<file path="config.mk">
export PLATFORM = asap7
export DESIGN_NAME = fsqrt_operand_prep
export DESIGN_NICKNAME = d
export VERILOG_FILES = /design/src/rtl/fsqrt_operand_prep.sv
export SDC_FILE = /design/constraint.sdc
export NUM_CORES = 1
export LEC_CHECK = 0
export ABC_AREA = 1
export CORE_AREA = 1.5 1.5 12.1 17.5
export CORNER = BC
export DETAILED_ROUTE_END_ITERATION = 10
export DIE_AREA = 0 0 13.6 19
export DONT_BUFFER_PORTS = 1
export PLACE_DENSITY = 0.72
export REMOVE_ABC_BUFFERS = 1
export SLEW_MARGIN = 30
export SYNTH_ARGS = -nofsm -noshare
export SYNTH_HDL_FRONTEND = slang
export SYNTH_SLANG_ARGS = --single-unit
</file>
<file path="constraint.sdc">
# times in ps, capacitances in fF
create_clock -name clk_i -period 275 [get_ports clk_i]
set_input_delay 41.25 -clock clk_i [delete_from_list [all_inputs] [get_ports clk_i]]
set_output_delay 41.25 -clock clk_i [all_outputs]
set_load 10 [all_outputs]
</file>
<file path="src/rtl/fsqrt_operand_prep.sv">
// fsqrt_operand_prep
//   Front end of the binary32 square-root datapath. Unpacks the operand,
//   resolves special values, normalises subnormals, fixes exponent parity and
//   presents the 48-bit radicand plus the biased result exponent to the
//   iterative root core.
//
// Ports
//   clk_i, rst_i (sync, active-high, wins over clk_en_i), clk_en_i (freeze)
//   valid_i / operand_i / ready_o    : upstream handshake (ready_o = IDLE)
//   valid_o / ready_i                : downstream handshake, result held until accepted
//   radicand_o, res_exp_o            : root-core operands (0 for specials)
//   special_o, special_res_o         : bypass result for NaN/inf/zero/negative
//   invalid_o                        : IEEE invalid-operation flag
//
// Build option
//   FSQRT_PREP_LZC_EN : subnormals normalised in the capture cycle through a
//   leading-zero count and barrel shift (no NORM state). Undefined: one shift
//   per cycle in NORM.
module fsqrt_operand_prep #(
  parameter int unsigned EXP_W  = 8,
  parameter int unsigned MANT_W = 23
) (
  input  logic                      clk_i,
  input  logic                      rst_i,
  input  logic                      clk_en_i,
  input  logic                      valid_i,
  input  logic [EXP_W+MANT_W:0]     operand_i,
  output logic                      ready_o,
  output logic                      valid_o,
  input  logic                      ready_i,
  output logic [2*(MANT_W+1)-1:0]   radicand_o,
  output logic [EXP_W-1:0]          res_exp_o,
  output logic                      special_o,
  output logic [EXP_W+MANT_W:0]     special_res_o,
  output logic                      invalid_o
);

  localparam int unsigned RAD_W = 2*(MANT_W+1);
  localparam int unsigned OP_W  = 1+EXP_W+MANT_W;
  localparam int unsigned E_W   = EXP_W+2;

  localparam logic signed [E_W-1:0] BIAS = E_W'((1 << (EXP_W-1)) - 1);
  localparam logic signed [E_W-1:0] EMIN = E_W'(1) - BIAS;

  localparam logic [OP_W-1:0] QNAN = {1'b0, {EXP_W{1'b1}}, 1'b1, {(MANT_W-1){1'b0}}};
  localparam logic [OP_W-1:0] PINF = {1'b0, {EXP_W{1'b1}}, {MANT_W{1'b0}}};

`ifdef FSQRT_PREP_LZC_EN
  localparam int unsigned LZ_W = $clog2(MANT_W+2);
  typedef enum logic [1:0] {IDLE, HOLD} state_t;
`else
  typedef enum logic [1:0] {IDLE, NORM, HOLD} state_t;
`endif

  state_t                  state_q, state_d;
  logic [RAD_W-1:0]        radicand_q, radicand_d;
  logic [EXP_W-1:0]        res_exp_q, res_exp_d;
  logic                    special_q, special_d;
  logic [OP_W-1:0]         special_res_q, special_res_d;
  logic                    invalid_q, invalid_d;
`ifndef FSQRT_PREP_LZC_EN
  logic [MANT_W:0]         sig_q, sig_d;
  logic signed [E_W-1:0]   e_q, e_d;
`else
  logic [LZ_W-1:0]         lz;
`endif

  logic                    op_sign;
  logic [EXP_W-1:0]        op_exp;
  logic [MANT_W-1:0]       op_frac;
  logic [MANT_W:0]         sig_n;
  logic signed [E_W-1:0]   e_n;

  assign op_sign = operand_i[OP_W-1];
  assign op_exp  = operand_i[OP_W-2:MANT_W];
  assign op_frac = operand_i[MANT_W-1:0];

  // Odd exponents move one bit into the significand so the halved exponent
  // is exact; even ones leave a guard zero at the top.
  function automatic logic [RAD_W-1:0] rad_of(input logic [MANT_W:0] sig, input logic odd);
    return odd ? {sig, {(MANT_W+1){1'b0}}} : {1'b0, sig, {MANT_W{1'b0}}};
  endfunction

  function automatic logic [EXP_W-1:0] rexp_of(input logic signed [E_W-1:0] e);
    return EXP_W'((e >>> 1) + BIAS);
  endfunction

`ifdef FSQRT_PREP_LZC_EN
  function automatic logic [LZ_W-1:0] lzc(input logic [MANT_W:0] v);
    logic found;
    lzc   = '0;
    found = 1'b0;
    for (int unsigned i = 0; i <= MANT_W; i++) begin
      if (v[MANT_W-i]) found = 1'b1;
      else if (!found) lzc = lzc + 1'b1;
    end
  endfunction
`endif

  always_comb begin
    state_d       = state_q;
    radicand_d    = radicand_q;
    res_exp_d     = res_exp_q;
    special_d     = special_q;
    special_res_d = special_res_q;
    invalid_d     = invalid_q;
`ifndef FSQRT_PREP_LZC_EN
    sig_d         = sig_q;
    e_d           = e_q;
`else
    lz            = '0;
`endif
    sig_n         = '0;
    e_n           = '0;

    if (clk_en_i) begin
      unique case (state_q)
        IDLE: begin
          if (valid_i) begin
            state_d       = HOLD;
            radicand_d    = '0;
            res_exp_d     = '0;
            special_d     = 1'b0;
            special_res_d = '0;
            invalid_d     = 1'b0;
            // NaN checks come before the sign test so -NaN is not flagged invalid
            if (op_exp == '1) begin
              special_d = 1'b1;
              if (op_frac != '0) begin
                special_res_d = QNAN;
                invalid_d     = !op_frac[MANT_W-1];
              end else if (op_sign) begin
                special_res_d = QNAN;
                invalid_d     = 1'b1;
              end else begin
                special_res_d = PINF;
              end
            end else if (op_exp == '0 && op_frac == '0) begin
              special_d     = 1'b1;
              special_res_d = operand_i;
            end else if (op_sign) begin
              special_d     = 1'b1;
              special_res_d = QNAN;
              invalid_d     = 1'b1;
            end else if (op_exp == '0) begin
`ifdef FSQRT_PREP_LZC_EN
              lz         = lzc({1'b0, op_frac});
              sig_n      = {1'b0, op_frac} << lz;
              e_n        = EMIN - E_W'(lz);
              radicand_d = rad_of(sig_n, e_n[0]);
              res_exp_d  = rexp_of(e_n);
`else
              sig_d   = {1'b0, op_frac};
              e_d     = EMIN;
              state_d = NORM;
`endif
            end else begin
              sig_n      = {1'b1, op_frac};
              e_n        = E_W'(op_exp) - BIAS;
              radicand_d = rad_of(sig_n, e_n[0]);
              res_exp_d  = rexp_of(e_n);
            end
          end
        end
`ifndef FSQRT_PREP_LZC_EN
        // Shift and test the shifted value in the same cycle, so k shifts
        // take exactly k cycles before HOLD.
        NORM: begin
          sig_n = sig_q << 1;
          e_n   = e_q - E_W'(1);
          sig_d = sig_n;
          e_d   = e_n;
          if (sig_n[MANT_W]) begin
            radicand_d = rad_of(sig_n, e_n[0]);
            res_exp_d  = rexp_of(e_n);
            state_d    = HOLD;
          end
        end
`endif
        HOLD: begin
          if (ready_i) state_d = IDLE;
        end
        default: state_d = IDLE;
      endcase
    end
  end

  always_ff @(posedge clk_i) begin
    if (rst_i) begin
      state_q       <= IDLE;
      radicand_q    <= '0;
      res_exp_q     <= '0;
      special_q     <= 1'b0;
      special_res_q <= '0;
      invalid_q     <= 1'b0;
`ifndef FSQRT_PREP_LZC_EN
      sig_q         <= '0;
      e_q           <= '0;
`endif
    end else begin
      state_q       <= state_d;
      radicand_q    <= radicand_d;
      res_exp_q     <= res_exp_d;
      special_q     <= special_d;
      special_res_q <= special_res_d;
      invalid_q     <= invalid_d;
`ifndef FSQRT_PREP_LZC_EN
      sig_q         <= sig_d;
      e_q           <= e_d;
`endif
    end
  end

  assign ready_o       = (state_q == IDLE);
  assign valid_o       = (state_q == HOLD);
  assign radicand_o    = radicand_q;
  assign res_exp_o     = res_exp_q;
  assign special_o     = special_q;
  assign special_res_o = special_res_q;
  assign invalid_o     = invalid_q;

endmodule
</file>
# After elaboration in Yosys (flattened, before gate mapping)
# Cells that the tools add are included.
# word_totals
out_inout_bits,92
ff_bits,125
# op_classes
eq_ne,10
addsub,4
n_reduce_logical,11
muxes,47
# op_table
operator,n
48-bit 2-to-1 mux,8
23-bit 2-to-1 mux,7
48-bit one-hot mux with 2 select lines,1
32-bit 2-to-1 mux,2
10-bit 2-to-1 mux,5
8-bit 2-to-1 mux,6
23-bit one-hot mux with 2 select lines,1
31-bit 2-to-1 mux,1
23-bit zero test,1
23-bit nonzero test,1
10-bit one-hot mux with 2 select lines,1
"8-bit adder, second input constant",2
8-bit one-hot mux with 2 select lines,1
2-bit 2-to-1 mux,7
"2-bit != test, second input constant",5
"10-bit by 2-bit subtractor with 10-bit output, second input constant",1
"8-bit by 7-bit subtractor with 9-bit output, second input constant",1
"8-bit == test, second input constant",1
8-bit zero test,1
4-bit AND reduction,2
7-bit AND reduction,1
1-bit 2-to-1 mux,6
2-bit one-hot mux with 3 select lines,1
"2-bit by 1-bit != test with 1-bit output, second input constant",2
7 further kinds,7

# Longest topological paths before layout
# Gate-level depths: netlist (run 1).
# depth
ltp_word,8
mapped_depth,11
depth_no_buf,10

# Least setup slack after synthesis (run 1)
# OpenSTA, ideal clock, no wires.
# synth_path
path_kind,flip-flop to flip-flop
start,register state_q[0]
end,"register radicand_q[25], in the netlist radicand_o[25]"
required_time_ps,259.6
arrival_ps,208.3
n_path_buf,2
path_slack_ps,51.3
path_stages_with_launch,11
path_cell_list,DFFHQNx1 AND2x4 INVx1 OA21x2 OAI21x1 NOR2x1 INVx1 BUFx3 BUFx2 AO21x1 AOI21x1
# synth_between
elab_chain_cells,3
elab_cells_between_ends,7
cone_classes,3 x eq/ne; 1 x mux; 3 x reduce/logical
# synth_rtl
element,line_no,rtl
from (decl),55,"state_t state_q, state_d;"
from (signal assigned),201,state_q <= state_d;
2-bit zero test (*),-,
named net ready_o,28,"output logic ready_o,"
2-bit != test (no line) / 2-bit nonzero test (equally long branches),-,
4-bit AND reduction (no line),-,
to (signal assigned),202,radicand_q <= radicand_d;
to (decl),56,"logic [RAD_W-1:0] radicand_q, radicand_d;"
# Mark *: on every way through the listed nets, which the timed path passes. The rest lies on a longest branch.
# A chain may end at the register's enable or synchronous reset.

# Worst setup path after layout (run 1)
# layout_path
start,register state_q[1]
end,register e_q[0]
# layout_between
elab_chain_cells,3
elab_cells_between_ends,10
cone_classes,6 x eq/ne; 1 x mux; 3 x reduce/logical
# layout_rtl
element,line_no,rtl
2-bit zero test (*),-,
named net ready_o,28,
"2-bit != test (no line), or another cell as far along",-,
7-bit AND reduction (no line),-,
to (signal assigned),198,e_q <= '0;
to (signal assigned),209,e_q <= e_d;
to (decl),63,"logic signed [E_W-1:0] e_q, e_d;"
# Marked as above.

==> summary.txt, run 1 <==
Routing
  – Routed length on M4: around 240 um
  – Routed wire length per instance: approximately 2.2 um
  – Drt pass-1 iters: 3
  – DRT M2 WL: 582 um
  – Remaining antenna violation count: 0
  – Vias per cell: just under 7
  – M3 wire length: ~940 um
  – Vias: around 6,000
  – Final wirelength: 1.84 mm
  – Post-route DRC: 0
  – DRT iter0 DRCs: 97

Cells and area
  – Footprint of the multi-input gates: 48.3 um^2
  – Final Net Count: around 760
  – N_diodes: 0
  – Sequential Area: about 21 um^2
  – Share of cells above drive strength 1: between 10 and 15%
  – Layout area overhead: 1.84%
  – Commonest cells after routing, fill and taps aside: 99 x INVx1, 95 x NAND2x1, 84 x AO21x1, 79 x AOI21x1, 72 x DFFHQNx1
  – Fin area: between 80 and 90 um^2
  – Commonest non-fill, non-tap cell in the layout: INVx1
  – Fillers: 891

Pwr
  – Sw Share: a little under two fifths
  – Clock share of power: about a quarter
  – Leakage: 49.7 nW
  – Net Sw Power: 0.391 mW
  – Reg power frac: a little over two fifths
  – Comb pwr share: approximately a third
  – Internal power: around 0.63 mW
  – Max rail drop VDD: approximately 4200 uV
  – Power density over cell area: 12,300 mW/mm^2

Hold path
  – Hold Startpoint: operand_i[31]
  – Min-Delay Path Class: in2reg

GRT
  – Largest net degree at the start of global routing: 35
  – First-pass GRT wire length: approximately 2.8 mm
  – Vias in the first global route: 5,580
  – Total track usage: ~8.6%
  – Gr ovfl total: 0

Floorplan
  – Ports: approximately 130
  – # rows: 58
  – Core Area: ~170 um^2
  – Die width: ~14 um
  – Area of the die: roughly 260 um^2
  – Die H: 19 um
  – Starting Density: slightly below 50%

Timing
  – Fin Clk Skew: 3.30 ps
  – Worst Hold Slack: 3.05 ps
  – Fin crit share: about nine tenths
  – Final setup viols: 0
  – Endpoints failing hold: 0
  – Max-slew violations: 0
  – Worst Max-Slew Pin Slew: between 100 and 150 ps
  – RSZ-0062 raised after global routing: no
  – Rel. slew slack: 66.5%
  – Peak Freq: 4010 MHz
  – Fin crit period: 249 ps

Setup path
  – Critical path fanouts, max: 30
  – Critical path endpoint category: flop
  – Crit Path Class: reg2reg
  – Startpoint types: flop
  – CP Capture Point: e_q[0]
  – CP startpoint: state_q[1]
  – Critical R2R Launch: state_q[1]
  – Critical Path AT: between 200 and 300 ps
  – Worst EP required: ~310 ps
  – Worst R2R Path Depth: 9
  – RR Endpoint: e_q[0]
  – R2R setup slack: approximately 26 ps

Placement
  – IO Port Bufs: 0
  – RePlAce Congestion: about 0.54
  – Placed instance area: 80.9 um^2
  – DP HPWL: between 1 and 1.5 mm

Outcome
  – Status: finished clean

Clock network
  – Worst-Skew Late Latency: around 47 ps
  – Gates resized, CTS repair: 0
  – Post-CTS Setup Inserts: 0
  – Clk buf depth: 2
  – CTS Sinks: between 70 and 80
  – CTS Root Cell: BUFx4
  – CTS buffer count: 9
  – CTS H-tree depth: 3
  – Worst-path clk slew: 16 ps
  – CTS tree: done

Synth
  – Synth cell types: 28
  – Cell count after synthesis: 740
  – Syn Std Cell Area: between 80 and 90 um^2
  – Synth Register Bits: 72
  – Synth Warn #: 1
  – Mean cell area of the mapped netlist: ~0.11 um^2
  – Register area share after synthesis: between 20% and 30%

Job
  – MaxCap Viol Count: 0
-- sequential cells by signal, summed over array words and instances (netlist names) --
signal / cells
state_q: 2
special_o: 1
invalid_o: 1
special_res_o: 3
e_q: 9
res_exp_o: 8
radicand_o: 25
sig_q: 23
-- worst min-delay path by stage --
stage | endpoint | slack, ps | depth (start not counted)
6_report | res_exp_o[6] | 3 | 3
5_1_grt | radicand_o[35] | 0.9 | 2
4_1_cts | radicand_o[27] | 0.5 | 2
3_5_place_dp | special_o | 45 | 1
3_3_place_gp | special_o | 43 | 1
2_1_floorplan | e_q[0] | 36 | 1
-- timing repair --
| action | CTS | global route |
|---|---|---|
| hold buffers | 7 | 0 |
| hold endpoints to repair | 14 | 0 |
| setup endpoints to repair | 0 | 0 |
-- routing by layer --
layer	global-route usage, %	part of all wire (%)
M6	0	0
M3	18.3	51
M2	16.5	32
M5	2.85	4.4
M4	3.96	13
M7	0	0
-- kinds of logic after synthesis --
logic type	Yosys count	synth area share, %
other cells	1	0.0537
flops	72	25.8
xor+xnor	10	1.97
compound gates	244	32.8
simple gates	212	24.6
buf+inv	201	14.8
-- metrics by stage --
step           cells  TNS, ps  setup WS (ps)  util [%]  total power, mW
2_1_floorplan    685   -12153           -194         -            0.742
3_3_place_gp     818        0           32.1      48.8            0.763
3_5_place_dp     818        0           28.0      48.8            0.766
4_1_cts          839        0           23.4      50.0             1.02
5_1_grt          839        0           19.0      50.0             1.05
6_report         839        0           25.7      50.0             1.02
-- Yosys cell counts (all sizes together) --
library cell | count | area [um^2]
AO21 | 84 | 7.35
OA21 | 13 | 1.33
BUF | 99 | 7.54
AND4 | 2 | 0.204
AOI21 | 79 | 9.21
OAI21 | 43 | 5.02
AOI211 | 2 | 0.350
OAI22 | 21 | 3.06
AND3 | 27 | 2.36
NAND2 | 96 | 8.46
AOI221 | 2 | 0.408
NAND3 | 9 | 1.57
AND2 | 37 | 3.41
INV | 102 | 4.49
OR4 | 6 | 0.612
DFFHQN | 72 | 21.0
OR2 | 1 | 0.0875
XOR2 | 10 | 1.60
NOR2 | 31 | 2.83
NOR3 | 3 | 0.481
TIELO | 1 | 0.0437
-- power by group through the flow --
| stage | Combinational (mW) | Sequential (mW) | Clock, mW |
|---|---|---|---|
| final | 0.322 | 0.438 | 0.262 |
| after global routing | 0.334 | 0.439 | 0.274 |
| after CTS | 0.323 | 0.438 | 0.263 |
| after detailed placement | 0.314 | 0.452 | 0 |
| after global placement | 0.311 | 0.452 | 0 |
| after floorplan | 0.289 | 0.453 | 0 |
-- worst max-delay path, stage by stage, from the launching register on --
cell	delay, ps
DFFHQNx1	48
AND2x4	27
INVx1	13
OA21x2	22
NAND2x1	12
BUFx3	47
INVx1	24
NAND2x1	22
NAND2x1	9
AOI21x1	9
-- cell type report --
class / instances / area share, %
clock buffers: 14 / 1.79
inverters: 102 / 5.43
multi-input cells: 466 / 58.3
flip-flops and latches: 72 / 25.3
well taps: 116 / 4.08
tie cells: 45 / 2.37
repair buffers: 24 / 2.69
Note: power is estimated with default switching activity, not from simulation.
==> run 2, diff against run 1 <==
--- a/config.mk
+++ b/config.mk
@@ -6,12 +6,14 @@
 export NUM_CORES = 1
 export LEC_CHECK = 0
 export ABC_AREA = 1
-export CORE_AREA = 1.5 1.5 12.1 17.5
+export CELL_PAD_IN_SITES_DETAIL_PLACEMENT = 1
+export CELL_PAD_IN_SITES_GLOBAL_PLACEMENT = 2
+export CORE_AREA = 1.5 1.5 13.4 19.5
 export CORNER = BC
 export DETAILED_ROUTE_END_ITERATION = 10
-export DIE_AREA = 0 0 13.6 19
+export DIE_AREA = 0 0 14.9 21
 export DONT_BUFFER_PORTS = 1
-export PLACE_DENSITY = 0.72
+export PLACE_DENSITY = 0.88
 export REMOVE_ABC_BUFFERS = 1
 export SLEW_MARGIN = 30
 export SYNTH_ARGS = -nofsm -noshare
==> run 2 against run 1 <==
Net effect:
- final area up 0.79%
- non-clock buffer count down 5
- first-iteration DRC count fell by 13%
- power grew 5.6%
- register-to-register slack improved by 2 ps
- critical path depth stayed put
- hold slack got worse by 1.6 ps
- combinational power decreased by 2%
- sequential power hardly changed
- sequential cell count stayed put
- cell count grew 1.5%
- largest power group unchanged
==> summary.txt, run 2 (synthesized netlist as in run 1, its figures left out) <==
Outcome
  – Status: finished clean

GRT
  – First-pass GRT wire length: 3.03 mm (+6.6%)
  – Largest net degree at the start of global routing: 70 (+100%)
  – Total track usage: 7.55% (-1.0 points)
  – Vias in the first global route: 5,765 (+3.3%)
  – Gr ovfl total: 0 (unchanged)

Cells and area
  – Max FFs per register: 25 (unchanged)
  – Commonest cells after routing, fill and taps aside: 99 x INVx1, 95 x NAND2x1, 84 x AO21x1, 79 x AOI21x1, 72 x DFFHQNx1
  – Commonest non-fill, non-tap cell in the layout: INVx1
  – Fin area: 83.6 um^2 (+0.79%)
  – Share of cells above drive strength 1: 14.3% (-0.36 points)
  – Final non-filler cell total: 852 (+1.5%)
  – Layout area overhead: 2.65%
  – Final Net Count: 752 (-0.66%)
  – N_diodes: 0 (unchanged)

Clock network
  – Clk buf depth: 2 (unchanged)
  – Post-CTS Setup Inserts: 0 (unchanged)
  – Hold-fix buffers, CTS: 0 (-7)
  – CTS tree: done
  – CTS H-tree depth: 3 (unchanged)
  – CTS buffer count: 9 (unchanged)
  – CTS Sinks: 72 (unchanged)
  – CTS Root Cell: BUFx4
  – Worst-Skew Late Latency: 47 ps (about the same)
  – Gates resized, CTS repair: 0 (unchanged)
  – Worst-path clk slew: 19 ps (+3 ps)

Placement
  – Placed instance area: 81.6 um^2 (+0.79%)
  – RePlAce Congestion: 0.535 (-0.50%)
  – DP HPWL: 1.44 mm (+9.1%)
  – Placed cells: 836 (+2.2%)
  – IO Port Bufs: 0 (unchanged)

Timing
  – Peak Freq: 4050 MHz (+0.89%)
  – Rel. slew slack: 57.6% (-8.9 points)
  – Fin crit share: 89.9% (-0.80 points)
  – Endpoints failing hold: 0 (unchanged)
  – Worst Max-Slew Pin Slew: 136 ps (+28.6 ps)
  – Fin Clk Skew: 2.67 ps (-0.630 ps)
  – Fin crit period: 247 ps (-2.21 ps)
  – Final setup viols: 0 (unchanged)
  – RSZ-0062 raised after global routing: no
  – Max-slew violations: 0 (unchanged)

Routing
  – DRT iter0 DRCs: 84 (-13%)
  – Final wirelength: 1.94 mm (+5.8%)
  – Vias: 5,687 (-2.4%)
  – Drt pass-1 iters: 4 (+1)
  – Remaining antenna violation count: 0 (unchanged)
  – Routed wire length per instance: 2.28 um (+4.2%)
  – Post-route DRC: 0 (unchanged)
  – Vias per cell: 6.67 (-3.9%)

Pwr
  – Overall power: 1.08 mW (+5.6%)
  – Reg power frac: 40.5% (-2.3 points)
  – Sw Share: 37.4% (-0.86 points)
  – Clock share of power: 30.2% (+4.6 points)
  – Net Sw Power: 0.404 mW (+3.2%)
  – Leakage: 50.1 nW (+0.77%)
  – Power density over cell area: 12,900 mW/mm^2 (+4.8%)
  – Max rail drop VDD: 2730 uV (-35%)
  – Comb pwr share: 29.3% (-2.2 points)
  – Internal power: 0.676 mW (+7.1%)

Floorplan
  – Area of the die: 313 um^2 (+21%)
  – Core Area: 212 um^2 (+28%)
  – Ports: 129 (unchanged)
  – Die H: 21 um (+11%)
  – Starting Density: 38.5% (-11 points)
  – Die width: 14.9 um (+9.6%)
  – # rows: 66 (+14%)

Setup path
  – Crit-path slowest cell: BUFx3
  – CP most frequent cell: NAND2x1
  – CP cell instances: AND2x4, INVx1, OA21x2, NAND2x1, BUFx3, INVx1, NAND2x1, NAND2x1, AOI21x1
  – Top delay family on crit path: buffers and inverters
  – Critical path endpoint category: flop
  – Critical path fanouts, max: 30 (unchanged)
  – Crit Path Class: reg2reg
  – Critical Path AT: 284 ps (about the same)
  – Worst EP required: 312 ps (+3 ps)
  – Worst stage delay on the critical path: 49 ps (about the same)
  – Worst path buffer plus inverter count: 3 (unchanged)
  – Startpoint types: flop

Hold path
  – Min-Delay Path Class: in2reg

Job
  – MaxCap Viol Count: 0 (unchanged)
-- run 2: changes by cell type in the layout (fill, tap and decap cells not counted) --
cell	previous run	this run
BUFx3	13	15
INVx5	0	2
BUFx2	10	1
BUFx12	1	3
-- run 2: per-layer routing --
layer / vias to the layer above / part of all wire [%] / global-route usage (%) / wire [um]
M1: 2251 / - / - / -
M2: 3094 / 36 / 14.6 / 692
M3: 296 / 51 / 16.8 / 996
M4: 46 / 11 / 3.16 / 206
M5: 0 / 2.5 / 1.77 / 48
M6: 0 / 0 / 0 / 0
M7: - / 0 / 0 / 0
-- run 2: worst min-delay path: cells and delay by family --
family,cells,cell delay [ps]
AO/OA/AOI/OAI,2,13
AND/OR/NAND/NOR,1,8
-- run 2: final cells by class --
class                   count  area (um^2)
fillers                  1392          128
multi-input cells         466         48.3
flip-flops and latches     72         21.0
inverters                 102         4.51
well taps                 132         3.85
tie cells                  45         1.97
repair buffers             19         1.90
clock buffers              14         1.81
clock inverters             2        0.204
-- run 2: path summary, 6_finish.rpt --
path,start,to,slack [ps],cells past startpoint
max,state_q[1],e_q[0],28,9
max reg2reg,state_q[1],e_q[0],28,9
min,operand_i[31],res_exp_o[6],1,3
min reg2reg,special_o,special_o,45,1
-- run 2: metrics by stage --
stage               setup TNS [ps]  hold WS [ps]  utilization, %  worst slack (ps)
floorplan                   -12153          36.0               -              -194
global placement                 0          42.4            38.5              31.9
detailed placement               0          45.3            38.5              28.1
CTS                              0         0.427            39.5              24.6
global route                     0         0.527            39.5              15.6
finish                           0          1.45            39.5              27.9
-- run 2: power groups by stage --
stage / clock network, mW / logic [mW] / registers, mW
2_1_floorplan: 0 / 0.289 / 0.453
5_1_grt: 0.339 / 0.329 / 0.438
3_3_place_gp: 0 / 0.313 / 0.452
4_1_cts: 0.327 / 0.317 / 0.438
3_5_place_dp: 0 / 0.317 / 0.452
6_report: 0.326 / 0.317 / 0.437
==> run 3, diff against run 2 <==
--- a/config.mk
+++ b/config.mk
@@ -8,12 +8,13 @@
 export ABC_AREA = 1
 export CELL_PAD_IN_SITES_DETAIL_PLACEMENT = 1
 export CELL_PAD_IN_SITES_GLOBAL_PLACEMENT = 2
-export CORE_AREA = 1.5 1.5 13.4 19.5
+export CORE_AREA = 1.5 1.5 13.2 19.1
 export CORNER = BC
+export CTS_CLUSTER_SIZE = 24
 export DETAILED_ROUTE_END_ITERATION = 10
-export DIE_AREA = 0 0 14.9 21
+export DIE_AREA = 0 0 14.7 20.6
 export DONT_BUFFER_PORTS = 1
-export PLACE_DENSITY = 0.88
+export PLACE_DENSITY = 0.91
 export REMOVE_ABC_BUFFERS = 1
 export SLEW_MARGIN = 30
 export SYNTH_ARGS = -nofsm -noshare
==> constraint.sdc (replaced) <==
# times in ps, capacitances in fF
create_clock -name clk_i -period 300 [get_ports clk_i]
set_input_delay 45 -clock clk_i [delete_from_list [all_inputs] [get_ports clk_i]]
set_output_delay 45 -clock clk_i [all_outputs]
set_load 10 [all_outputs]
==> run 3 against run 2 <==
Net effect:
- sequential power is 8.0% lower
- hold slack better by 3.5 ps
- clock skew is 0.14 ps higher
- worst setup slack better by 23 ps
- sequential cell count stayed put
- via count is 0.14% higher
- die area is 3.2% lower
- core utilization is 1.6 points higher
- largest cell class unchanged
==> summary.txt, run 3 (synthesized netlist as in run 1, its figures left out) <==
Outcome
  – Status: finished clean

Pwr
  – Leakage: 49.3 nW (-1.6%)
  – Power density over cell area: 11,100 mW/mm^2 (-14%)
  – Max rail drop VDD: 2070 uV (-24%)

Setup path
  – Top delay family on crit path: buffers and inverters
  – Startpoint types: flop
  – Critical path fanouts, max: 30 (unchanged)
  – Worst path buffer plus inverter count: 3 (unchanged)
  – Critical Path AT: 285 ps (about the same)
  – Crit Path Class: reg2reg
  – Crit-path slowest cell: DFFHQNx1
  – CP most frequent cell: NAND2x1
  – CP startpoint: state_q[1]
  – CP cell instances: AND2x4, INVx1, OA21x2, NAND2x1, BUFx3, INVx1, NAND2x1, NAND2x1, AOI21x1
  – Worst EP required: 336 ps (+24 ps)
  – Worst stage delay on the critical path: 51 ps (+2 ps)
  – Critical R2R Launch: state_q[1]
  – Critical path endpoint category: flop

Floorplan
  – Core Area: 202 um^2 (-4.8%)
  – Die H: 20.6 um (-1.9%)
  – Area of the die: 303 um^2 (-3.2%)
  – # rows: 64 (-3.0%)
  – Starting Density: 40.4% (+1.9 points)
  – Die width: 14.7 um (-1.3%)
  – Ports: 129 (unchanged)

GRT
  – Vias in the first global route: 5,855 (+1.6%)
  – Total track usage: 7.63% (+0.085 points)
  – Largest net degree at the start of global routing: 70 (unchanged)
  – Gr ovfl total: 0 (unchanged)
  – First-pass GRT wire length: 2.97 mm (-1.8%)

Timing
  – Rel. slew slack: 58.2% (+0.65 points)
  – Worst Max-Slew Pin Slew: 134 ps (-2.09 ps)
  – Fin crit period: 249 ps (+1.79 ps)
  – Endpoints failing hold: 0 (unchanged)
  – Max-slew violations: 0 (unchanged)
  – RSZ-0062 raised after global routing: no
  – Final setup viols: 0 (unchanged)
  – Peak Freq: 4020 MHz (-0.72%)
  – Fin crit share: 83.0% (-6.9 points)
  – Fin Clk Skew: 2.80 ps (+0.137 ps)

Placement
  – IO Port Bufs: 0 (unchanged)
  – DP HPWL: 1.42 mm (-1.2%)
  – Placed instance area: 81.3 um^2 (-0.32%)
  – RePlAce Congestion: 0.548 (+2.5%)

Hold path
  – Min-Delay Path Class: in2reg
  – Hold Startpoint: rst_i

Clock network
  – Worst-Skew Late Latency: 47 ps (about the same)
  – Gates resized, CTS repair: 0 (unchanged)
  – Worst-path clk slew: 18 ps (about the same)
  – Clk buf depth: 2 (unchanged)
  – CTS Sinks: 72 (unchanged)
  – CTS H-tree depth: 3 (unchanged)
  – CTS buffer count: 9 (unchanged)
  – CTS tree: done
  – CTS Root Cell: BUFx4
  – Hold-fix buffers, CTS: 0 (unchanged)
  – Post-CTS Setup Inserts: 0 (unchanged)

Cells and area
  – Commonest non-fill, non-tap cell in the layout: INVx1
  – Layout area overhead: 1.63%
  – N_diodes: 0 (unchanged)
  – Finished Core Util: 41.1% (+1.6 points)
  – Commonest cells after routing, fill and taps aside: 99 x INVx1, 95 x NAND2x1, 84 x AO21x1, 79 x AOI21x1, 72 x DFFHQNx1
  – Max FFs per register: 25 (unchanged)
  – Share of cells above drive strength 1: 14.1% (-0.24 points)
  – Final Net Count: 751 (-0.13%)
  – Fin area: 82.7 um^2 (-0.99%)
  – Fillers: 1,348 (-3.2%)

Routing
  – Routed wire length per instance: 2.24 um (-1.6%)
  – Post-route DRC: 0 (unchanged)
  – DRT iter0 DRCs: 76 (-9.5%)
  – Remaining antenna violation count: 0 (unchanged)
  – Vias: 5,695 (+0.14%)
  – Final wirelength: 1.90 mm (-2.3%)
  – DRT M2 WL: 669 um (-3.3%)
  – M3 wire length: 1.00 mm (+0.70%)
  – Routed length on M4: 153 um (-26%)
  – Vias per cell: 6.73 (+0.85%)
  – Drt pass-1 iters: 4 (unchanged)

Job
  – MaxCap Viol Count: 0 (unchanged)
run 3: cell types whose count changed in the layout (fill, tap and decap cells not counted), sizes merged:
cell	change
INV	-2
run 3: routing by layer:
layer	track usage [%]	up-vias	part of all wire, %
M1	-	2248	-
M3	17.1	254	53
M2	14.5	3132	35
M7	0	-	0
M6	0	0	0
M5	2.30	0	3.8
M4	2.80	61	8.1
run 3: path summary, 6_finish.rpt:
path                                        to  slack [ps]  cells after the start
worst max-delay path                    e_q[0]          51                      9
worst min-delay path            radicand_o[32]           5                      2
worst max register to register          e_q[0]          51                      9
worst min register to register       special_o          44                      1
run 3: cell type report:
class	instances	area, um^2	share of cell area [%]
timing repair buffer	18	1.75	2.11
tie	45	1.97	2.38
multi-input combinational	466	48.3	58.4
sequential	72	21.0	25.4
clock buffer	15	1.44	1.74
inverter	102	4.51	5.44
tap	128	3.73	4.51
run 3: through the flow:
step / TNS (ps) / setup WS, ps / instances / hold slack [ps] / total power, mW
3_5_place_dp: 0 / 41.5 / 831 / 43.3 / 0.705
6_report: 0 / 51.1 / 846 / 4.96 / 0.920
3_3_place_gp: 0 / 47.7 / 831 / 42.3 / 0.701
5_1_grt: 0 / 37.9 / 846 / 2.39 / 0.946
4_1_cts: 0 / 43.7 / 846 / 0.804 / 0.926
2_1_floorplan: -10364 / -169 / 685 / 39.7 / 0.680
run 3: report_power, final:
group          leakage [nW]  switching (mW)  internal, mW
Sequential             11.8          0.0116         0.390
Clock                  1.03           0.124         0.104
Combinational          36.5           0.216        0.0737
